## config.mk

```make
export PLATFORM = ihp-sg13g2
export DESIGN_NAME = cypher_seq_ctrl_flat
export DESIGN_NICKNAME = d
export VERILOG_FILES = /design/src/rtl/cypher_seq_ctrl_if.sv /design/src/rtl/cypher_seq_ctrl.sv /design/src/flat_wrapper.sv
export SDC_FILE = /design/constraint.sdc
export NUM_CORES = 1
export LEC_CHECK = 0
export BUFFER_PORTS_ARGS = -buffer_cell sg13g2_buf_2
export CAP_MARGIN = 20
export CORE_MARGIN = 25
export CORE_UTILIZATION = 57
export CTS_CLUSTER_SIZE = 5
export DETAILED_ROUTE_END_ITERATION = 8
export GPL_TIMING_DRIVEN = 0
export MAX_ROUTING_LAYER = Metal4
export PLACE_DENSITY = 0.9
export SYNTH_ARGS = -nofsm -noshare
export SYNTH_HDL_FRONTEND = slang
export SYNTH_SLANG_ARGS = --single-unit
```

## constraint.sdc

```tcl
create_clock -name clock -period 2.24 [get_ports clock]
set_clock_uncertainty 0.1 [all_clocks]
set_input_delay 0.224 -clock clock [delete_from_list [all_inputs] [get_ports clock]]
set_output_delay 0.224 -clock clock [all_outputs]
set_load 0.05 [all_outputs]
```

## src/rtl/cypher_seq_ctrl_if.sv

```systemverilog
// Bus bundle for cypher_seq_ctrl: configuration, nibble stream and match/sum results.
// master = stimulus side, slave = controller side.
interface cypher_seq_ctrl_if #(
    parameter int unsigned COUNT_W = 16,
    parameter int unsigned SUM_W   = 64
);
    logic               cfg_load;
    logic [15:0]        cfg_cypher;
    logic               clr;
    logic               read;
    logic [3:0]         four_bit_input;
    logic               find;
    logic [COUNT_W-1:0] match_count;
    logic [SUM_W-1:0]   additionresult;
    logic               configured;
    logic [1:0]         state_o;

    modport master (
        output cfg_load, cfg_cypher, clr, read, four_bit_input,
        input  find, match_count, additionresult, configured, state_o
    );

    modport slave (
        input  cfg_load, cfg_cypher, clr, read, four_bit_input,
        output find, match_count, additionresult, configured, state_o
    );
endinterface

```

## src/rtl/cypher_seq_ctrl.sv

```systemverilog
// Nibble-stream cypher sequencing controller: edge-detects read, tracks match progress,
// pulses find on a full hit, keeps hit count and nibble sum. Optional macro: SEQ_TIMEOUT_EN.
module cypher_seq_ctrl #(
    parameter int unsigned COUNT_W        = 16,
    parameter int unsigned SUM_W          = 64,
    parameter int unsigned TIMEOUT_CYCLES = 1024
) (
    input logic              clock,
    input logic              reset,
    cypher_seq_ctrl_if.slave bus
);
    typedef enum logic [1:0] {
        UNCONF  = 2'd0,
        ARMED   = 2'd1,
        COLLECT = 2'd2,
        HIT     = 2'd3
    } state_t;

    state_t             state_q, state_d;
    logic [1:0]         idx_q, idx_d, cur_idx;
    logic [15:0]        cyph_q;
    logic               read_q;
    logic               configured_q;
    logic               find_q;
    logic [COUNT_W-1:0] count_q;
    logic [SUM_W-1:0]   sum_q;
    logic               accept;
    logic               hit_entry;
    logic [3:0]         want;
    logic               timeout;

    assign accept  = bus.read & ~read_q & configured_q & ~bus.cfg_load;
    // HIT restarts the search from nibble 0 while idx_q is already cleared
    assign cur_idx = (state_q == HIT) ? 2'd0 : idx_q;
    assign want    = cyph_q[{cur_idx, 2'b00} +: 4];

`ifdef SEQ_TIMEOUT_EN
    logic [31:0] tmr_q;

    assign timeout = (state_q == COLLECT) && !accept && (tmr_q == 32'(TIMEOUT_CYCLES - 1));

    always_ff @(posedge clock or negedge reset) begin
        if (!reset) begin
            tmr_q <= '0;
        end else if (state_q == COLLECT && !accept && !bus.cfg_load) begin
            tmr_q <= tmr_q + 32'd1;
        end else begin
            tmr_q <= '0;
        end
    end
`else
    assign timeout = 1'b0;
`endif

    always_comb begin
        state_d   = state_q;
        idx_d     = idx_q;
        hit_entry = 1'b0;
        if (bus.cfg_load) begin
            state_d = ARMED;
            idx_d   = 2'd0;
        end else if (state_q != UNCONF) begin
            if (accept) begin
                if (bus.four_bit_input == want) begin
                    if (cur_idx == 2'd3) begin
                        state_d   = HIT;
                        idx_d     = 2'd0;
                        hit_entry = 1'b1;
                    end else begin
                        state_d = COLLECT;
                        idx_d   = cur_idx + 2'd1;
                    end
                end else if (bus.four_bit_input == cyph_q[3:0]) begin
                    state_d = COLLECT;
                    idx_d   = 2'd1;
                end else begin
                    state_d = ARMED;
                    idx_d   = 2'd0;
                end
            end else if (state_q == HIT) begin
                state_d = ARMED;
            end else if (timeout) begin
                state_d = ARMED;
                idx_d   = 2'd0;
            end
        end
    end

    always_ff @(posedge clock or negedge reset) begin
        if (!reset) begin
            state_q      <= UNCONF;
            idx_q        <= 2'd0;
            cyph_q       <= '0;
            read_q       <= 1'b1;
            configured_q <= 1'b0;
            find_q       <= 1'b0;
        end else begin
            state_q <= state_d;
            idx_q   <= idx_d;
            read_q  <= bus.read;
            find_q  <= hit_entry;
            if (bus.cfg_load) begin
                cyph_q       <= bus.cfg_cypher;
                configured_q <= 1'b1;
            end
        end
    end

    // clr wins over the old totals but not over a same-cycle accept or hit
    always_ff @(posedge clock or negedge reset) begin
        if (!reset) begin
            count_q <= '0;
            sum_q   <= '0;
        end else begin
            if (bus.clr) begin
                count_q <= hit_entry ? COUNT_W'(1) : '0;
                sum_q   <= accept ? SUM_W'(bus.four_bit_input) : '0;
            end else begin
                if (hit_entry) count_q <= count_q + COUNT_W'(1);
                if (accept)    sum_q   <= sum_q + SUM_W'(bus.four_bit_input);
            end
        end
    end

    assign bus.find           = find_q;
    assign bus.match_count    = count_q;
    assign bus.additionresult = sum_q;
    assign bus.configured     = configured_q;
    assign bus.state_o        = state_q;
endmodule

```

## src/flat_wrapper.sv

```systemverilog
// flat-port wrapper written by rule: the top's interface ports become plain ports
module cypher_seq_ctrl_flat 
#(
    parameter int unsigned COUNT_W        = 16,
    parameter int unsigned SUM_W          = 64,
    parameter int unsigned TIMEOUT_CYCLES = 1024
)
  (clock, reset, bus_cfg_load, bus_cfg_cypher, bus_clr, bus_read, bus_four_bit_input, bus_find, bus_match_count, bus_additionresult, bus_configured, bus_state_o);
  cypher_seq_ctrl_if #(.COUNT_W(COUNT_W), .SUM_W(SUM_W)) bus_i ();
  input logic clock;
  input logic reset;
  input wire logic [$bits(bus_i.cfg_load)-1:0] bus_cfg_load;
  input wire logic [$bits(bus_i.cfg_cypher)-1:0] bus_cfg_cypher;
  input wire logic [$bits(bus_i.clr)-1:0] bus_clr;
  input wire logic [$bits(bus_i.read)-1:0] bus_read;
  input wire logic [$bits(bus_i.four_bit_input)-1:0] bus_four_bit_input;
  output wire logic [$bits(bus_i.find)-1:0] bus_find;
  output wire logic [$bits(bus_i.match_count)-1:0] bus_match_count;
  output wire logic [$bits(bus_i.additionresult)-1:0] bus_additionresult;
  output wire logic [$bits(bus_i.configured)-1:0] bus_configured;
  output wire logic [$bits(bus_i.state_o)-1:0] bus_state_o;
  assign bus_i.cfg_load = bus_cfg_load;
  assign bus_i.cfg_cypher = bus_cfg_cypher;
  assign bus_i.clr = bus_clr;
  assign bus_i.read = bus_read;
  assign bus_i.four_bit_input = bus_four_bit_input;
  assign bus_find = bus_i.find;
  assign bus_match_count = bus_i.match_count;
  assign bus_additionresult = bus_i.additionresult;
  assign bus_configured = bus_i.configured;
  assign bus_state_o = bus_i.state_o;
  cypher_seq_ctrl #(.COUNT_W(COUNT_W), .SUM_W(SUM_W), .TIMEOUT_CYCLES(TIMEOUT_CYCLES)) u_core (.clock(clock), .reset(reset), .bus(bus_i));
endmodule
```

## ihp-sg13g2_excerpts/config.mk

```make
# Some lines of ihp-sg13g2/config.mk
# The design's config.mk overrides what is set with ?=.
export DONT_USE_CELLS += \
sg13g2_lgcp_1 \
sg13g2_sighold \
sg13g2_slgcp_1 \
sg13g2_dfrbp_2
export IO_PLACER_V ?= Metal2
export IO_PLACER_H ?= Metal3
export CORE_MARGIN ?= 17.5
export PLACE_DENSITY ?= 0.65
export MIN_ROUTING_LAYER    ?= Metal2
export MAX_ROUTING_LAYER    ?= Metal5
```

## ihp-sg13g2_excerpts/tech.lef

```lef
# Some lines of ihp-sg13g2/lef/sg13g2_tech.lef
LAYER Metal2
  TYPE ROUTING ;
  DIRECTION VERTICAL ;
  PITCH 0.48 ;
  WIDTH 0.20 ;
END Metal2
LAYER Metal3
  TYPE ROUTING ;
  DIRECTION HORIZONTAL ;
  PITCH 0.42 ;
  WIDTH 0.20 ;
END Metal3
LAYER Metal4
  TYPE ROUTING ;
  DIRECTION VERTICAL ;
  PITCH 0.48 ;
  WIDTH 0.20 ;
END Metal4
LAYER Metal5
  TYPE ROUTING ;
  DIRECTION HORIZONTAL ;
  PITCH 0.42 ;
  WIDTH 0.20 ;
END Metal5
# Some lines of ihp-sg13g2/lef/sg13g2_stdcell.lef
SITE CoreSite
  CLASS CORE ;
  SIZE 0.48 BY 3.78 ;
END CoreSite
```

## ihp-sg13g2_excerpts/setRC.tcl

```tcl
# Some lines of ihp-sg13g2/setRC.tcl
# Resistance in kohm and capacitance in pF, per um of wire. Final timing uses extracted values instead.
set_layer_rc -layer Metal2 -resistance 2.53519E-03 -capacitance 1.69121E-04
set_layer_rc -layer Metal3 -resistance 1.54329E-03 -capacitance 1.82832E-04
set_layer_rc -layer Metal4 -resistance 6.31424E-04 -capacitance 1.66454E-04
set_layer_rc -layer Metal5 -resistance 6.84051E-04 -capacitance 8.57431E-05
set_wire_rc -signal -resistance 2.07259E-03 -capacitance 1.73072E-04
set_wire_rc -clock -resistance 2.48603E-03 -capacitance 1.44812E-04
```

## ihp-sg13g2_excerpts/cells.lib

```liberty
/* Parts of the Liberty data used for synthesis and timing (excerpt, values as in the source).
   Cells: for some kinds of gate, the type with the most instances after synthesis of the first run.
   It also covers part of the worst setup path after synthesis of the first run. Delay tables are
   given for some arcs of that path, cut to the rows and columns near its slews and loads. Where
   several tables fit an arc's edges, the slowest sets its delay; tables that set no delay on this
   path are left out. Everything else is left out. */
/* ihp-sg13g2/lib/sg13g2_stdcell_typ_1p20V_25C.lib */
library (sg13g2_stdcell_typ_1p20V_25C) {
  delay_model : table_lookup;
  capacitive_load_unit (1,pf);
  leakage_power_unit : "1pW";
  time_unit : "1ns";
  voltage_unit : "1V";
  nom_temperature : 25;
  nom_voltage : 1.2;
  operating_conditions (sg13g2_stdcell_typ_1p20V_25C) {
    process : 1;
    temperature : 25;
    voltage : 1.2;
  }
  lu_table_template (TIMING_DELAY_7x7ds1) {
    variable_1 : input_net_transition;
    variable_2 : total_output_net_capacitance;
  }
  cell (sg13g2_and2_1) {
    area : 9.072;
    pin (X) {
      direction : "output";
      function : "(A*B)";
      max_capacitance : 0.3;
      timing () {
        related_pin : "A";
        timing_sense : positive_unate;
        timing_type : combinational;
        cell_rise (TIMING_DELAY_7x7ds1) {
          index_1 ("0.0966, 0.174, 0.3294, 0.6408");
          index_2 ("0.001, 0.0234");
          values ( \
            "0.0984872, 0.168245", \
            "0.119611, 0.190195", \
            "0.149466, 0.222967", \
            "0.189275, 0.270038" \
          );
        }
      }
    }
    pin (A) {
      direction : "input";
      capacitance : 0.00254256;
    }
    pin (B) {
      direction : "input";
      capacitance : 0.00253612;
    }
  }
  cell (sg13g2_dfrbpq_1) {
    area : 48.9888;
    cell_leakage_power : 510.516;
    pin (Q) {
      direction : "output";
      function : "IQ";
      max_capacitance : 0.3;
      timing () {
        related_pin : "CLK";
        timing_sense : non_unate;
        timing_type : rising_edge;
        cell_rise (TIMING_DELAY_7x7ds1) {
          index_1 ("0.0186, 0.0966, 0.174");
          index_2 ("0.039, 0.0648");
          values ( \
            "0.264872, 0.336742", \
            "0.303134, 0.374646", \
            "0.328671, 0.400172" \
          );
        }
      }
    }
    pin (CLK) {
      direction : "input";
      capacitance : 0.00276968;
    }
    pin (D) {
      direction : "input";
      capacitance : 0.00141962;
    }
    pin (RESET_B) {
      direction : "input";
      capacitance : 0.00508666;
    }
    ff (IQ,IQN) {
      clear : "RESET_B'";
      clocked_on : "CLK";
      next_state : "D";
    }
  }
  cell (sg13g2_mux2_1) {
    area : 18.144;
    cell_leakage_power : 246.339;
    pin (X) {
      direction : "output";
      function : "(!S*A0)+(S*A1)";
      max_capacitance : 0.3;
    }
    pin (A0) {
      direction : "input";
      capacitance : 0.00278055;
    }
    pin (A1) {
      direction : "input";
      capacitance : 0.00288461;
    }
    pin (S) {
      direction : "input";
      capacitance : 0.00505031;
    }
  }
  cell (sg13g2_nand2_1) {
    area : 7.2576;
    cell_leakage_power : 81.2456;
    pin (Y) {
      direction : "output";
      function : "!(A*B)";
      max_capacitance : 0.3;
    }
    pin (A) {
      direction : "input";
      capacitance : 0.00288593;
    }
    pin (B) {
      direction : "input";
      capacitance : 0.00297812;
    }
  }
  cell (sg13g2_nand3_1) {
    area : 9.072;
    pin (Y) {
      direction : "output";
      function : "!(A*B*C)";
      max_capacitance : 0.3;
      timing () {
        related_pin : "C";
        timing_sense : negative_unate;
        timing_type : combinational;
        cell_fall (TIMING_DELAY_7x7ds1) {
          index_1 ("0.0966, 0.174, 0.3294");
          index_2 ("0.001, 0.0234, 0.039");
          values ( \
            "0.0828929, 0.223763, 0.317191", \
            "0.099889, 0.250183, 0.344842", \
            "0.123249, 0.295429, 0.395541" \
          );
        }
      }
    }
    pin (A) {
      direction : "input";
      capacitance : 0.00287977;
    }
    pin (B) {
      direction : "input";
      capacitance : 0.00300949;
    }
    pin (C) {
      direction : "input";
      capacitance : 0.00297917;
    }
  }
  cell (sg13g2_nor2_1) {
    area : 7.2576;
    cell_leakage_power : 82.9235;
    pin (Y) {
      direction : "output";
      function : "!(A+B)";
      max_capacitance : 0.3;
    }
    pin (A) {
      direction : "input";
      capacitance : 0.00304068;
    }
    pin (B) {
      direction : "input";
      capacitance : 0.00291906;
    }
  }
  cell (sg13g2_xnor2_1) {
    area : 14.5152;
    cell_leakage_power : 194.767;
    pin (Y) {
      direction : "output";
      function : "!(A^B)";
      max_capacitance : 0.3;
    }
    pin (A) {
      direction : "input";
      capacitance : 0.00562179;
    }
    pin (B) {
      direction : "input";
      capacitance : 0.00508831;
    }
  }
  cell (sg13g2_xor2_1) {
    area : 14.5152;
    pin (X) {
      direction : "output";
      function : "(A^B)";
      max_capacitance : 0.3;
      timing () {
        related_pin : "B";
        timing_sense : positive_unate;
        timing_type : combinational;
        when : "!A";
        cell_rise (TIMING_DELAY_7x7ds1) {
          index_1 ("0.0966, 0.174, 0.3294");
          index_2 ("0.001, 0.0234, 0.039");
          values ( \
            "0.106176, 0.236836, 0.326459", \
            "0.127468, 0.258204, 0.347816", \
            "0.158904, 0.289961, 0.379787" \
          );
        }
      }
    }
    pin (A) {
      direction : "input";
      capacitance : 0.00574527;
    }
    pin (B) {
      direction : "input";
      capacitance : 0.00513561;
    }
  }
}
```

# The excerpt's cells in the synthesized netlist of the first run
[synth_cells_by_type] cell_type="dfrbpq_1" count=103 total_area_um2=5045.8
[synth_cells_by_type] cell_type="nor2_1" count=97 total_area_um2=704.0
[synth_cells_by_type] cell_type="nand2_1" count=37 total_area_um2=268.5
[synth_cells_by_type] cell_type="mux2_1" count=35 total_area_um2=635.0
[synth_cells_by_type] cell_type="xnor2_1" count=35 total_area_um2=508.0
[synth_cells_by_type] cell_type="xor2_1" count=30 total_area_um2=435.5
[synth_cells_by_type] cell_type="nand3_1" count=29 total_area_um2=263.1
[synth_cells_by_type] cell_type="and2_1" count=13 total_area_um2=117.9
[synth_cells_by_type] cell_type="other types (25)" count=217 total_area_um2=2155.4
[synth_cells_by_type] cell_type="total" count=596 total_area_um2=10133.3

# Slew, load and delay along the worst setup path after synthesis of the first run
# No wires, ideal clock.
[synth_launch] kind="reg-to-reg" launch_clk_at_ns=0.0000
[synth_arcs] cell_type="dfrbpq_1" arc="CLK->Q" edge_in_out="rise->rise" input_slew_ns=0.0000 load_pF=0.0644 cell_delay_ns=0.3265 out_arrival_ns=0.3265
[synth_arcs] cell_type="and2_1" arc="A->X" edge_in_out="rise->rise" input_slew_ns=0.2673 load_pF=0.0023 cell_delay_ns=0.1417 out_arrival_ns=0.4682
[synth_arcs] cell_type="buf_1" arc="A->X" edge_in_out="rise->rise" input_slew_ns=0.0330 load_pF=0.0290 cell_delay_ns=0.1374 out_arrival_ns=0.6056
[synth_arcs] cell_type="o21ai_1" arc="A1->Y" edge_in_out="rise->fall" input_slew_ns=0.1265 load_pF=0.0029 cell_delay_ns=0.0890 out_arrival_ns=0.6946
[synth_arcs] cell_type="a221oi_1" arc="B1->Y" edge_in_out="fall->rise" input_slew_ns=0.0492 load_pF=0.0052 cell_delay_ns=0.1439 out_arrival_ns=0.8385
[synth_arcs] cell_type="xor2_1" arc="B->X" edge_in_out="rise->rise" input_slew_ns=0.1357 load_pF=0.0113 cell_delay_ns=0.1771 out_arrival_ns=1.0156
[synth_arcs] cell_type="nand3_1" arc="C->Y" edge_in_out="rise->fall" input_slew_ns=0.1230 load_pF=0.0026 cell_delay_ns=0.0988 out_arrival_ns=1.1144
[synth_arcs] cell_type="buf_2" arc="A->X" edge_in_out="fall->fall" input_slew_ns=0.0657 load_pF=0.0300 cell_delay_ns=0.1225 out_arrival_ns=1.2369
[synth_arcs] cell_type="nor4_1" arc="B->Y" edge_in_out="fall->rise" input_slew_ns=0.0586 load_pF=0.0051 cell_delay_ns=0.1728 out_arrival_ns=1.4097
[synth_arcs] cell_type="mux2_1" arc="S->X" edge_in_out="rise->fall" input_slew_ns=0.1600 load_pF=0.0014 cell_delay_ns=0.1907 out_arrival_ns=1.6004
[synth_path_end] t_arrival_ns=1.6004 t_required_ns=2.0181 setup_slack_ns=0.4177

==> metrics.txt, run 1 <==
# TYPE chip_impl_metric gauge
chip_impl_info{name="cp-startpoint",value="bus_four_bit_input[2]"} 1
chip_impl_metric{name="boundaryPins",unit=""} 109
chip_impl_metric{name="detailedRoute.firstIterationViolations",unit=""} 382
chip_impl_metric{name="totalWireLength",unit="um"} 22550
chip_impl_metric{name="worst-r2r-cell-count",unit=""} 12
chip_impl_metric{name="power_frac_clock",unit="%"} 26.1
chip_impl_metric{name="cts.path.max_buffers",unit=""} 2
chip_impl_metric{name="number_of_antenna_violations_at_the_first_check_in_global_routing",unit=""} 0
chip_impl_info{name="worst_r2r_startpoint",value="u_core.idx_q[0]"} 1
chip_impl_info{name="cp-end-kind",value="register"} 1
chip_impl_metric{name="yosysSeqAreaShare",unit="%"} 49.79
chip_impl_metric{name="viasPerCell",unit=""} 6.294
chip_impl_metric{name="placement.io_buffers",unit=""} 103
chip_impl_metric{name="wire_length_of_the_first_global_routing_pass",unit="um"} 34760
chip_impl_metric{name="postLayoutCoreUtil",unit="%"} 71.78
chip_impl_metric{name="synth-warning-count",unit=""} 1
chip_impl_info{name="worstHoldPathType",value="in -> reg"} 1
chip_impl_metric{name="final_hold_viol_count",unit=""} 0
chip_impl_info{name="run_status",value="finished, violations left"} 1
chip_impl_metric{name="drive_above_1_share",unit="%"} 18.28
chip_impl_metric{name="die-width",unit="um"} 183.3
chip_impl_metric{name="critical_path_required",unit="ns"} 2.36
chip_impl_metric{name="gpl.final_weighted_congestion",unit=""} 0.6563
chip_impl_metric{name="ys_ff_latch",unit=""} 103
chip_impl_metric{name="path_clk_slew",unit="ns"} 0.04
chip_impl_metric{name="synth.cell_area",unit="um2"} 10130
chip_impl_metric{name="via_count",unit=""} 4991
chip_impl_metric{name="comb_power_share",unit="%"} 7.9
chip_impl_info{name="synth_flop_cell",value="sg13g2_dfrbpq_1"} 1
chip_impl_info{name="busiest_layer",value="Metal2"} 1
chip_impl_metric{name="drc_errors",unit=""} 0
chip_impl_metric{name="core_area",unit="um2"} 17030
chip_impl_metric{name="cts_max_level",unit=""} 4
chip_impl_metric{name="static-leakage-power",unit="nW"} 382.8
chip_impl_metric{name="reg2reg_setup_slack",unit="ns"} 0.11
chip_impl_metric{name="initial_utilization",unit="%"} 59.52
chip_impl_metric{name="actual_transition_at_the_worst_max_transition_pin",unit="ns"} 0.3186
chip_impl_info{name="violations",value="max-fanout violations"} 1
chip_impl_metric{name="die_h",unit="um"} 183.3
chip_impl_info{name="start_kind",value="input pin"} 1
chip_impl_info{name="clk_root_buffer_cell",value="sg13g2_buf_4"} 1
chip_impl_metric{name="layout-area-overhead-vs-synth",unit="%"} 20.61
chip_impl_metric{name="max-slew-margin-rel",unit="%"} 87.29
chip_impl_metric{name="grt_usage",unit="%"} 12.54
chip_impl_metric{name="maximum_number_of_pins_on_one_net_before_global_route_repair",unit=""} 17
chip_impl_metric{name="vias_in_the_first_global_route",unit=""} 4972
chip_impl_metric{name="total_gr_overflow",unit=""} 0
chip_impl_metric{name="clk-insertion-delay-late",unit="ns"} 0.34
chip_impl_metric{name="grt_use_metal4",unit="%"} 0.4797
chip_impl_metric{name="layout_nets",unit=""} 811
chip_impl_metric{name="post_layout_power",unit="W"} 0.003848
chip_impl_metric{name="count_of_antenna_diodes_in_the_layout",unit=""} 0
chip_impl_metric{name="syn_avg_cell_area",unit="um2"} 17.00
chip_impl_metric{name="floorplan.die_area",unit="um2"} 33610
chip_impl_metric{name="synth_cell_type_count",unit=""} 33
chip_impl_metric{name="time_the_final_worst_path_needs_with_i_o_delays_and_setup",unit="ns"} 2.162
chip_impl_metric{name="rows",unit=""} 34
chip_impl_metric{name="number_of_max_capacitance_violations_reported",unit=""} 0
chip_impl_info{name="rr_endpoint",value="u_core.bus.match_count[9]"} 1
chip_impl_metric{name="grt_use_metal2",unit="%"} 24.24
chip_impl_metric{name="p_int",unit="W"} 0.003200
chip_impl_metric{name="grt.metal3_usage",unit="%"} 12.82
chip_impl_metric{name="worst_supply_voltage_drop_on_vdd",unit="mV"} 2.460
chip_impl_metric{name="power_density",unit="nW/um2"} 314.8
chip_impl_metric{name="final_antenna_net_count",unit=""} 0
chip_impl_metric{name="post-dp-hpwl",unit="um"} 17220
chip_impl_metric{name="cts_buffers",unit=""} 17
chip_impl_info{name="timing_worst_setup_path_type",value="in -> reg"} 1
chip_impl_metric{name="achievable-frequency",unit="GHz"} 0.4626
chip_impl_metric{name="drt_pre_antenna_iters",unit=""} 5
chip_impl_info{name="tritoncts",value="built"} 1
chip_impl_metric{name="timing.final.max_slew_violations",unit=""} 0
chip_impl_info{name="capturing_element_of_the_worst_setup_path",value="u_core.bus.additionresult[48]"} 1
chip_impl_metric{name="synthesis.instances",unit=""} 596
chip_impl_metric{name="critical_path_peak_fanout",unit=""} 8
chip_impl_metric{name="clock_sink_total",unit=""} 103
chip_impl_metric{name="route.detailed.wl_per_inst",unit="um"} 28.43
chip_impl_metric{name="arrival",unit="ns"} 2.28
chip_impl_metric{name="timing.final.setup_violations",unit=""} 0
chip_impl_metric{name="seqPwrFrac",unit="%"} 66.0
chip_impl_metric{name="total_switching_power",unit="W"} 0.0006476
chip_impl_metric{name="n_tap_cell",unit=""} 0
chip_impl_metric{name="post-route-period-util",unit="%"} 96.50
chip_impl_metric{name="synthesis.nets",unit=""} 621
chip_impl_metric{name="p_sw_share",unit="%"} 16.83
chip_impl_metric{name="fanout_violations",unit=""} 1
[stage by stage]
| stage | area, um2 | hold slack, ns | cells | setup TNS, ns | worst slack, ns |
|---|---|---|---|---|---|
| global route | 12220 | 0.01259 | 793 | -0.002762 | -0.001905 |
| floorplan | 10130 | 0.1748 | 596 | 0 | 0.4177 |
| global placement | 11070 | 0.1979 | 699 | 0 | 0.2656 |
| detailed placement | 11390 | 0.2066 | 743 | 0 | 0.08990 |
| CTS | 12140 | 0.01439 | 788 | 0 | 0.02318 |
| finish | 12220 | 0.03168 | 793 | 0 | 0.07841 |
[placed cells by master (no fill, tap or decap), types with 5 or more instances in the layout]
cell type             instances
sg13g2_nand2_1               37
sg13g2_buf_2                115
sg13g2_nand4_1               22
sg13g2_nor2b_1               10
sg13g2_or3_1                  5
sg13g2_nand3_1               29
sg13g2_nand2b_1               6
sg13g2_a221oi_1               5
sg13g2_buf_1                 69
sg13g2_nor4_1                 7
sg13g2_and2_1                13
sg13g2_nor3_1                18
sg13g2_buf_8                 17
sg13g2_and4_1                 9
sg13g2_nor3_2                 5
sg13g2_nor2_1                97
sg13g2_mux2_1                35
sg13g2_xor2_1                30
sg13g2_o21ai_1               21
sg13g2_dfrbpq_1             103
sg13g2_xnor2_1               35
sg13g2_inv_1                 36
sg13g2_a21oi_1               16
sg13g2_and3_1                12
sg13g2_dlygate4sd3_1         19
[logic make-up (layout without fill, tap and decap cells)]
family          Yosys count  in the layout  synth area share [%]
simple gates            283            283                 25.21
xor+xnor                 65             65                 9.311
mux                      35             35                 6.267
buf+inv                  61            258                 4.566
compound gates           49             49                 4.851
flops                   103            103                 49.79
[how the worst min path moves through the flow]
stage | cells after the start | start | slack (ns) | end
floorplan | 1 | bus_read | 0.17 | u_core.read_q
global placement | 2 | u_core.bus.additionresult[42] | 0.20 | u_core.bus.additionresult[42]
detailed placement | 2 | u_core.bus.additionresult[42] | 0.21 | u_core.bus.additionresult[42]
CTS | 3 | bus_four_bit_input[1] | 0.01 | u_core.bus.additionresult[1]
global route | 3 | bus_four_bit_input[1] | 0.01 | u_core.bus.additionresult[1]
finish | 3 | bus_four_bit_input[1] | 0.03 | u_core.bus.additionresult[1]
[sequential cells by signal, summed over array words and instances, names as in the netlist]
register	flops
u_core.bus.additionresult	64
u_core.bus.configured	1
u_core.bus.find	1
u_core.bus.match_count	16
u_core.bus.state_o	2
u_core.cyph_q	16
u_core.idx_q	2
u_core.read_q	1
[power by group through the flow]
| stage | combinational, W | clock (W) | sequential, W |
|---|---|---|---|
| after global placement | 0.000235 | 0 | 0.00257 |
| after floorplan | 0.000150 | 0 | 0.00258 |
| after CTS | 0.000289 | 0.00102 | 0.00254 |
| after detailed placement | 0.000266 | 0 | 0.00257 |
| after global routing | 0.000329 | 0.00109 | 0.00254 |
| final | 0.000303 | 0.00100 | 0.00254 |
[cell type report]
| class | count | area, um2 |
|---|---|---|
| plain buffers | 34 | 315.7 |
| clock buffers | 17 | 391.9 |
| clock inverters | 9 | 48.99 |
| fillers | 733 | 4805 |
| inverters | 27 | 147.0 |
| multi-input cells | 432 | 4665 |
| flip-flops and latches | 103 | 5046 |
| repair buffers | 171 | 1608 |
[worst max-delay path, cell delays in order]
cell                  delay (ns)
sg13g2_dlygate4sd3_1        0.36
sg13g2_buf_2                0.09
sg13g2_buf_1                0.19
sg13g2_nor2_1               0.15
sg13g2_nor4_1               0.21
sg13g2_nor3_1               0.15
sg13g2_nor3_2               0.20
sg13g2_buf_2                0.16
sg13g2_buf_1                0.20
sg13g2_nand4_1              0.17
sg13g2_xor2_1               0.13
sg13g2_nor2_1               0.05
[repair_timing]
action / CTS / global route
endpoints found under the hold margin: 19 / 0
endpoints found under the setup margin: 0 / 20
hold buffers: 19 / 0
setup buffers: 0 / 5
gates resized for setup: 0 / 7
[metal layers]
metal / part of all wire (%) / wire [um] / vias to the layer above
Metal5: 0 / 0 / -
Metal3: 41 / 9254 / 187
Metal1: - / - / 2489
Metal4: 5.3 / 1195 / 0
Metal2: 54 / 12100 / 2315
[cell usage after synthesis, types with 12 or more instances]
master	n	area share (%)
sg13g2_inv_1	27	1.5
sg13g2_nand3_1	29	2.6
sg13g2_and3_1	12	1.5
sg13g2_mux2_1	35	6.3
sg13g2_nor2_1	97	6.9
sg13g2_buf_1	24	1.7
sg13g2_nand2_1	37	2.6
sg13g2_nor3_1	19	1.7
sg13g2_nand4_1	22	2.4
sg13g2_o21ai_1	21	1.9
sg13g2_dfrbpq_1	103	50
sg13g2_a21oi_1	16	1.4
sg13g2_and2_1	13	1.2
sg13g2_xnor2_1	35	5.0
sg13g2_xor2_1	30	4.3
No activity file was read; power rests on OpenSTA's default activity.
==> inputs of run 2 (changes only) <==
--- a/config.mk
+++ b/config.mk
@@ -8,12 +8,12 @@
 export BUFFER_PORTS_ARGS = -buffer_cell sg13g2_buf_2
 export CAP_MARGIN = 20
 export CORE_MARGIN = 25
-export CORE_UTILIZATION = 57
+export CORE_UTILIZATION = 37
 export CTS_CLUSTER_SIZE = 5
 export DETAILED_ROUTE_END_ITERATION = 8
 export GPL_TIMING_DRIVEN = 0
 export MAX_ROUTING_LAYER = Metal4
-export PLACE_DENSITY = 0.9
+export PLACE_DENSITY = 0.64
 export SYNTH_ARGS = -nofsm -noshare
 export SYNTH_HDL_FRONTEND = slang
 export SYNTH_SLANG_ARGS = --single-unit
==> constraint.sdc (replaced) <==
create_clock -name clock -period 2.24 [get_ports clock]
set_clock_uncertainty 0.1 [all_clocks]
set_input_delay 0.448 -clock clock [delete_from_list [all_inputs] [get_ports clock]]
set_output_delay 0.448 -clock clock [all_outputs]
set_load 0.05 [all_outputs]
==> metrics.txt, run 2 (synthesis results as in run 1) <==
# TYPE chip_impl_metric gauge
chip_impl_metric{name="die-width",unit="um"} 215.5
chip_impl_metric{name="clock_sink_total",unit=""} 103
chip_impl_metric{name="worst_supply_voltage_drop_on_vdd",unit="mV"} 5.925
chip_impl_metric{name="totalWireLength",unit="um"} 22960
chip_impl_metric{name="placement.io_buffers",unit=""} 103
chip_impl_metric{name="static-leakage-power",unit="nW"} 973.8
chip_impl_metric{name="timing.final.max_slew_violations",unit=""} 0
chip_impl_metric{name="max-slew-margin-rel",unit="%"} 87.89
chip_impl_info{name="busiest_layer",value="Metal2"} 1
chip_impl_metric{name="grt_use_metal2",unit="%"} 16.78
chip_impl_info{name="cp-end-kind",value="register"} 1
chip_impl_metric{name="postLayoutCoreUtil",unit="%"} 45.76
chip_impl_metric{name="total_switching_power",unit="W"} 0.0007334
chip_impl_info{name="violations",value="max-fanout violations"} 1
chip_impl_metric{name="finalHoldWorstSlack",unit="ns"} 0.1633
chip_impl_metric{name="worst_path_largest_cell_delay",unit="ns"} 0.23
chip_impl_metric{name="drive_above_1_share",unit="%"} 17.91
chip_impl_metric{name="p_int",unit="W"} 0.003716
chip_impl_metric{name="cts-hold-fix-buffers",unit=""} 0
chip_impl_info{name="path_cells",value="buf_2, buf_2, buf_1, nand2b_1, o21ai_1, a221oi_1, xnor2_1, nand3_1, buf_2, buf_1, nor4_1, mux2_1"} 1
chip_impl_metric{name="gpl.final_weighted_congestion",unit=""} 0.6551
chip_impl_info{name="crit_path_leading_delay_family",value="buffers and inverters"} 1
chip_impl_metric{name="final_hold_viol_count",unit=""} 0
chip_impl_info{name="crit_path_top_delay_cell",value="sg13g2_nor4_1"} 1
chip_impl_metric{name="clk-insertion-delay-late",unit="ns"} 0.30
chip_impl_metric{name="critical_path_required",unit="ns"} 2.33
chip_impl_info{name="timing_worst_setup_path_type",value="reg -> reg"} 1
chip_impl_metric{name="total_gr_overflow",unit=""} 0
chip_impl_metric{name="count_of_antenna_diodes_in_the_layout",unit=""} 0
chip_impl_info{name="run_status",value="finished, violations left"} 1
chip_impl_info{name="rr_endpoint",value="u_core.bus.match_count[9]"} 1
chip_impl_metric{name="worst-r2r-cell-count",unit=""} 12
chip_impl_info{name="worst_r2r_startpoint",value="u_core.idx_q[0]"} 1
chip_impl_metric{name="power_frac_clock",unit="%"} 36.7
chip_impl_metric{name="viasPerCell",unit=""} 6.122
chip_impl_metric{name="maximum_number_of_pins_on_one_net_before_global_route_repair",unit=""} 17
chip_impl_metric{name="actual_transition_at_the_worst_max_transition_pin",unit="ns"} 0.3037
chip_impl_metric{name="cts_buffers",unit=""} 17
chip_impl_info{name="worstHoldPathType",value="in -> reg"} 1
chip_impl_info{name="clk_root_buffer_cell",value="sg13g2_buf_8"} 1
chip_impl_metric{name="core_area",unit="um2"} 26760
chip_impl_metric{name="rows",unit=""} 43
chip_impl_metric{name="worstHoldPathCells",unit=""} 2
chip_impl_info{name="start_kind",value="register"} 1
chip_impl_metric{name="timing.final.setup_violations",unit=""} 0
chip_impl_metric{name="crit_buf_inv",unit=""} 5
chip_impl_metric{name="time_the_final_worst_path_needs_with_i_o_delays_and_setup",unit="ns"} 2.148
chip_impl_metric{name="final_antenna_net_count",unit=""} 0
chip_impl_info{name="capturing_element_of_the_worst_setup_path",value="u_core.bus.match_count[9]"} 1
chip_impl_metric{name="post-dp-hpwl",unit="um"} 18310
chip_impl_metric{name="number_of_antenna_violations_at_the_first_check_in_global_routing",unit=""} 0
chip_impl_metric{name="critical_path_peak_fanout",unit=""} 8
chip_impl_metric{name="grt_usage",unit="%"} 9.109
chip_impl_metric{name="drc_errors",unit=""} 0
chip_impl_metric{name="boundaryPins",unit=""} 109
chip_impl_metric{name="grt.metal3_usage",unit="%"} 10.20
chip_impl_metric{name="route.detailed.wl_per_inst",unit="um"} 29.59
chip_impl_metric{name="max_ffs_per_register",unit=""} 64
chip_impl_metric{name="stdcell_area",unit="um2"} 12250
chip_impl_metric{name="grt_use_metal4",unit="%"} 0.05730
chip_impl_info{name="timing.critical_path.mode_cell",value="sg13g2_buf_2"} 1
chip_impl_metric{name="fanout_violations",unit=""} 1
chip_impl_metric{name="comb_power_share",unit="%"} 6.1
chip_impl_metric{name="dpl-instance-area",unit="um2"} 11390
chip_impl_metric{name="post-route-period-util",unit="%"} 95.90
chip_impl_metric{name="layout_nets",unit=""} 794
chip_impl_metric{name="arrival",unit="ns"} 2.23
chip_impl_metric{name="initial_utilization",unit="%"} 37.87
chip_impl_metric{name="cts_max_level",unit=""} 4
chip_impl_metric{name="drt_pre_antenna_iters",unit=""} 4
chip_impl_info{name="setup_repair_after_global_routing_missed_its_margin",value="yes"} 1
chip_impl_metric{name="reg2reg_setup_slack",unit="ns"} 0.09
chip_impl_info{name="layout.cells.most_common",value="sg13g2_buf_2"} 1
chip_impl_metric{name="detailedRoute.firstIterationViolations",unit=""} 316
chip_impl_info{name="tritoncts",value="built"} 1
chip_impl_info{name="final_cell_mix",value="sg13g2_buf_2 (112), sg13g2_dfrbpq_1 (103), sg13g2_nor2_1 (97)"} 1
chip_impl_metric{name="vias_in_the_first_global_route",unit=""} 4837
chip_impl_metric{name="die_h",unit="um"} 215.5
chip_impl_metric{name="n_tap_cell",unit=""} 0
chip_impl_metric{name="floorplan.die_area",unit="um2"} 46440
chip_impl_metric{name="achievable-frequency",unit="GHz"} 0.4655
chip_impl_metric{name="cts.path.max_buffers",unit=""} 2
chip_impl_metric{name="via_count",unit=""} 4751
chip_impl_metric{name="layout-area-overhead-vs-synth",unit="%"} 20.84
chip_impl_metric{name="wire_length_of_the_first_global_routing_pass",unit="um"} 34270
chip_impl_metric{name="seqPwrFrac",unit="%"} 57.1
chip_impl_metric{name="number_of_max_capacitance_violations_reported",unit=""} 0
chip_impl_metric{name="power_density",unit="nW/um2"} 363.4
chip_impl_info{name="cp-startpoint",value="u_core.idx_q[0]"} 1
chip_impl_metric{name="p_sw_share",unit="%"} 16.48
chip_impl_metric{name="path_clk_slew",unit="ns"} 0.03
chip_impl_metric{name="cp_num_cells",unit=""} 12
==> run 2: repair_timing <==
item | 4_1_cts | 5_1_grt
resized for setup | 0 | 1
setup buffers | 0 | 7
setup endpoints to repair | 0 | 14
endpoints found under the hold margin | 0 | 0
==> run 2: per-stage QoR <==
stage | power [W] | setup slack, ns | setup TNS, ns | instances
detailed placement | 0.002836 | -0.1956 | -1.847 | 743
floorplan | 0.002727 | 0.3838 | 0 | 596
global placement | 0.002813 | -0.01676 | -0.01676 | 699
CTS | 0.004470 | 0.08508 | 0 | 769
finish | 0.004451 | 0.09186 | 0 | 776
global route | 0.004576 | -0.02534 | -0.04930 | 776
==> run 2: worst min-delay path by stage <==
stage	start	end	slack [ns]
floorplan	u_core.cyph_q[10]	u_core.cyph_q[10]	0.20
global placement	u_core.bus.match_count[15]	u_core.bus.match_count[15]	0.20
detailed placement	u_core.cyph_q[7]	u_core.cyph_q[7]	0.21
CTS	bus_read	u_core.read_q	0.15
global route	bus_read	u_core.read_q	0.13
finish	bus_read	u_core.read_q	0.16
==> run 2: area by class of cell <==
type                    instances  area [um2]
clock inverters                 9       48.99
repair buffers                154        1306
multi-input cells             432        4632
clock buffers                  17       749.3
fillers                      1588       14520
plain buffers                  34       315.7
inverters                      27       147.0
flip-flops and latches        103        5046
==> run 2: routing by layer <==
layer   vias to the layer above  part of all wire (%)  routed length (um)
Metal5                        -                     0                   0
Metal4                        0                   1.9                 443
Metal2                     2199                    54               12440
Metal3                       87                    44               10080
Metal1                     2465                     -                   -
==> run 2: worst register-to-register path, stage by stage, from the launching register on <==
cell	delay (ns)
sg13g2_dfrbpq_1	0.17
sg13g2_buf_2	0.12
sg13g2_buf_2	0.11
sg13g2_buf_1	0.15
sg13g2_nand2b_1	0.11
sg13g2_o21ai_1	0.05
sg13g2_a221oi_1	0.16
sg13g2_xnor2_1	0.21
sg13g2_nand3_1	0.15
sg13g2_buf_2	0.12
sg13g2_buf_1	0.15
sg13g2_nor4_1	0.23
sg13g2_mux2_1	0.20
==> run 2: power by group through the flow <==
stage | Combinational [W] | Clock, W | Sequential (W)
2_1_floorplan | 0.000150 | 0 | 0.00258
6_report | 0.000273 | 0.00163 | 0.00254
4_1_cts | 0.000270 | 0.00166 | 0.00254
5_1_grt | 0.000301 | 0.00173 | 0.00255
3_5_place_dp | 0.000269 | 0 | 0.00257
3_3_place_gp | 0.000242 | 0 | 0.00257
==> inputs of run 3 (changes only) <==
--- a/config.mk
+++ b/config.mk
@@ -13,7 +13,7 @@
 export DETAILED_ROUTE_END_ITERATION = 8
 export GPL_TIMING_DRIVEN = 0
 export MAX_ROUTING_LAYER = Metal4
-export PLACE_DENSITY = 0.64
+export SKIP_CTS_REPAIR_TIMING = 1
 export SYNTH_ARGS = -nofsm -noshare
 export SYNTH_HDL_FRONTEND = slang
 export SYNTH_SLANG_ARGS = --single-unit
==> metrics.txt, run 3 (synthesis results as in run 1) <==
# TYPE chip_impl_metric gauge
chip_impl_info{name="cp-end-kind",value="register"} 1
chip_impl_metric{name="core_area",unit="um2"} 26760
chip_impl_info{name="cp-startpoint",value="u_core.bus.state_o[0]"} 1
chip_impl_metric{name="number_of_max_capacitance_violations_reported",unit=""} 0
chip_impl_metric{name="detailedRoute.firstIterationViolations",unit=""} 316
chip_impl_metric{name="timing.final.max_slew_violations",unit=""} 0
chip_impl_metric{name="cp_num_cells",unit=""} 13
chip_impl_metric{name="route.detailed.wl_per_inst",unit="um"} 29.57
chip_impl_metric{name="worst_supply_voltage_drop_on_vdd",unit="mV"} 8.374
chip_impl_info{name="rr_endpoint",value="u_core.bus.match_count[12]"} 1
chip_impl_metric{name="routedLengthmetal2",unit="um"} 12760
chip_impl_metric{name="post-dp-hpwl",unit="um"} 18590
chip_impl_info{name="crit_path_top_delay_cell",value="sg13g2_dfrbpq_1"} 1
chip_impl_info{name="capturing_element_of_the_worst_setup_path",value="u_core.bus.match_count[12]"} 1
chip_impl_metric{name="static-leakage-power",unit="nW"} 966.0
chip_impl_metric{name="fanout_violations",unit=""} 1
chip_impl_metric{name="wire_length_of_the_first_global_routing_pass",unit="um"} 35060
chip_impl_info{name="layout.cells.most_common",value="sg13g2_buf_2"} 1
chip_impl_metric{name="max_ffs_per_register",unit=""} 64
chip_impl_info{name="violations",value="max-fanout violations"} 1
chip_impl_metric{name="totalWireLength",unit="um"} 23070
chip_impl_info{name="tritoncts",value="built"} 1
chip_impl_metric{name="drc_errors",unit=""} 0
chip_impl_metric{name="n_fill_cell",unit=""} 1595
chip_impl_metric{name="maximum_number_of_pins_on_one_net_before_global_route_repair",unit=""} 17
chip_impl_info{name="final_cell_mix",value="sg13g2_buf_2 (116), sg13g2_dfrbpq_1 (103), sg13g2_nor2_1 (97)"} 1
chip_impl_metric{name="rows",unit=""} 43
chip_impl_metric{name="clk-insertion-delay-late",unit="ns"} 0.30
chip_impl_metric{name="post-route-period-util",unit="%"} 91.15
chip_impl_info{name="clk_root_buffer_cell",value="sg13g2_buf_8"} 1
chip_impl_metric{name="placement.io_buffers",unit=""} 103
chip_impl_metric{name="drive_above_1_share",unit="%"} 18.59
chip_impl_metric{name="final_antenna_net_count",unit=""} 0
chip_impl_metric{name="initial_utilization",unit="%"} 37.87
chip_impl_info{name="worstHoldPathType",value="in -> reg"} 1
chip_impl_metric{name="metal3RoutedLength",unit="um"} 9704
chip_impl_metric{name="critical_path_required",unit="ns"} 2.30
chip_impl_metric{name="die-width",unit="um"} 215.5
chip_impl_metric{name="cts.path.max_buffers",unit=""} 2
chip_impl_metric{name="layout_nets",unit=""} 798
chip_impl_metric{name="grt_usage",unit="%"} 9.249
chip_impl_metric{name="worst-r2r-cell-count",unit=""} 13
chip_impl_metric{name="count_of_antenna_diodes_in_the_layout",unit=""} 0
chip_impl_metric{name="worst_path_largest_cell_delay",unit="ns"} 0.23
chip_impl_metric{name="floorplan.die_area",unit="um2"} 46440
chip_impl_metric{name="layout-area-overhead-vs-synth",unit="%"} 21.41
chip_impl_metric{name="critical_path_peak_fanout",unit=""} 8
chip_impl_metric{name="finalHoldWorstSlack",unit="ns"} 0.1700
chip_impl_info{name="worst_r2r_startpoint",value="u_core.bus.state_o[0]"} 1
chip_impl_metric{name="vias_in_the_first_global_route",unit=""} 4940
chip_impl_metric{name="arrival",unit="ns"} 2.10
chip_impl_metric{name="crit_buf_inv",unit=""} 6
chip_impl_info{name="crit_path_leading_delay_family",value="buffers and inverters"} 1
chip_impl_metric{name="timing.final.setup_violations",unit=""} 0
chip_impl_metric{name="boundaryPins",unit=""} 109
chip_impl_metric{name="drt_pre_antenna_iters",unit=""} 4
chip_impl_info{name="timing.critical_path.mode_cell",value="sg13g2_buf_1"} 1
chip_impl_metric{name="power_density",unit="nW/um2"} 361.9
chip_impl_info{name="top_signal_layer_used",value="Metal4"} 1
chip_impl_metric{name="total_gr_overflow",unit=""} 0
chip_impl_info{name="timing_worst_setup_path_type",value="reg -> reg"} 1
chip_impl_metric{name="final_hold_viol_count",unit=""} 0
chip_impl_metric{name="clock_sink_total",unit=""} 103
chip_impl_metric{name="via_count",unit=""} 4776
chip_impl_metric{name="n_tap_cell",unit=""} 0
chip_impl_metric{name="reg2reg_setup_slack",unit="ns"} 0.20
chip_impl_metric{name="cts_max_level",unit=""} 4
chip_impl_metric{name="achievable-frequency",unit="GHz"} 0.4898
chip_impl_metric{name="dr_wl_metal4",unit="um"} 601
chip_impl_info{name="path_cells",value="and2_1, buf_1, buf_1, o21ai_1, a221oi_1, xnor2_1, buf_1, buf_1, nand4_1, buf_2, buf_1, or3_1, a21oi_1"} 1
chip_impl_metric{name="number_of_antenna_violations_at_the_first_check_in_global_routing",unit=""} 0
chip_impl_metric{name="cts_buffers",unit=""} 17
chip_impl_info{name="start_kind",value="register"} 1
chip_impl_metric{name="path_clk_slew",unit="ns"} 0.03
chip_impl_metric{name="die_h",unit="um"} 215.5
chip_impl_metric{name="viasPerCell",unit=""} 6.123
chip_impl_metric{name="postLayoutCoreUtil",unit="%"} 45.98
chip_impl_metric{name="max-slew-margin-rel",unit="%"} 88.22
chip_impl_metric{name="actual_transition_at_the_worst_max_transition_pin",unit="ns"} 0.2953
chip_impl_metric{name="time_the_final_worst_path_needs_with_i_o_delays_and_setup",unit="ns"} 2.042
chip_impl_metric{name="gpl.final_weighted_congestion",unit=""} 0.6478
chip_impl_info{name="run_status",value="finished, violations left"} 1
run 3: cell type report:
class	count	area, um2	share of cell area (%)
Sequential cell	103	5046	41.01
Multi-Input combinational cell	432	4654	37.83
Timing Repair Buffer	158	1343	10.91
Clock buffer	17	749.3	6.091
Buffer	34	315.7	2.566
Inverter	27	147.0	1.195
Clock inverter	9	48.99	0.3982
run 3: where the power goes:
| part | total, W | internal, W | switching (W) |
|---|---|---|---|
| clock | 0.00163 | 0.00108 | 0.000549 |
| sequential | 0.00254 | 0.00252 | 0.0000187 |
| combinational | 0.000279 | 0.000114 | 0.000165 |
run 3: worst min path at each step:
| stage | from | endpoint | slack [ns] | cells after the start |
|---|---|---|---|---|
| after CTS | bus_read | u_core.read_q | 0.15 | 2 |
| final | bus_read | u_core.read_q | 0.17 | 2 |
| after floorplan | u_core.cyph_q[10] | u_core.cyph_q[10] | 0.20 | 1 |
| after detailed placement | u_core.bus.additionresult[42] | u_core.bus.additionresult[42] | 0.21 | 2 |
| after global routing | bus_read | u_core.read_q | 0.14 | 2 |
| after global placement | u_core.bus.match_count[15] | u_core.bus.match_count[15] | 0.20 | 2 |
run 3: stage by stage:
step | instance area (um2) | cells | power, W | worst slack, ns | TNS [ns]
5_1_grt | 12300 | 780 | 0.004587 | -0.001458 | -0.001458
2_1_floorplan | 10130 | 596 | 0.002727 | 0.3838 | 0
3_3_place_gp | 11070 | 699 | 0.002812 | -0.03208 | -0.05175
3_5_place_dp | 11410 | 746 | 0.002837 | -0.2501 | -2.521
4_1_cts | 12210 | 772 | 0.004478 | 0.02268 | 0
6_report | 12300 | 780 | 0.004453 | 0.1983 | 0
run 3: per-layer routing:
metal	vias to the layer above	GRT usage [%]
Metal5	-	-
Metal4	0	0.2101
Metal3	98	9.903
Metal2	2212	17.46
Metal1	2466	-
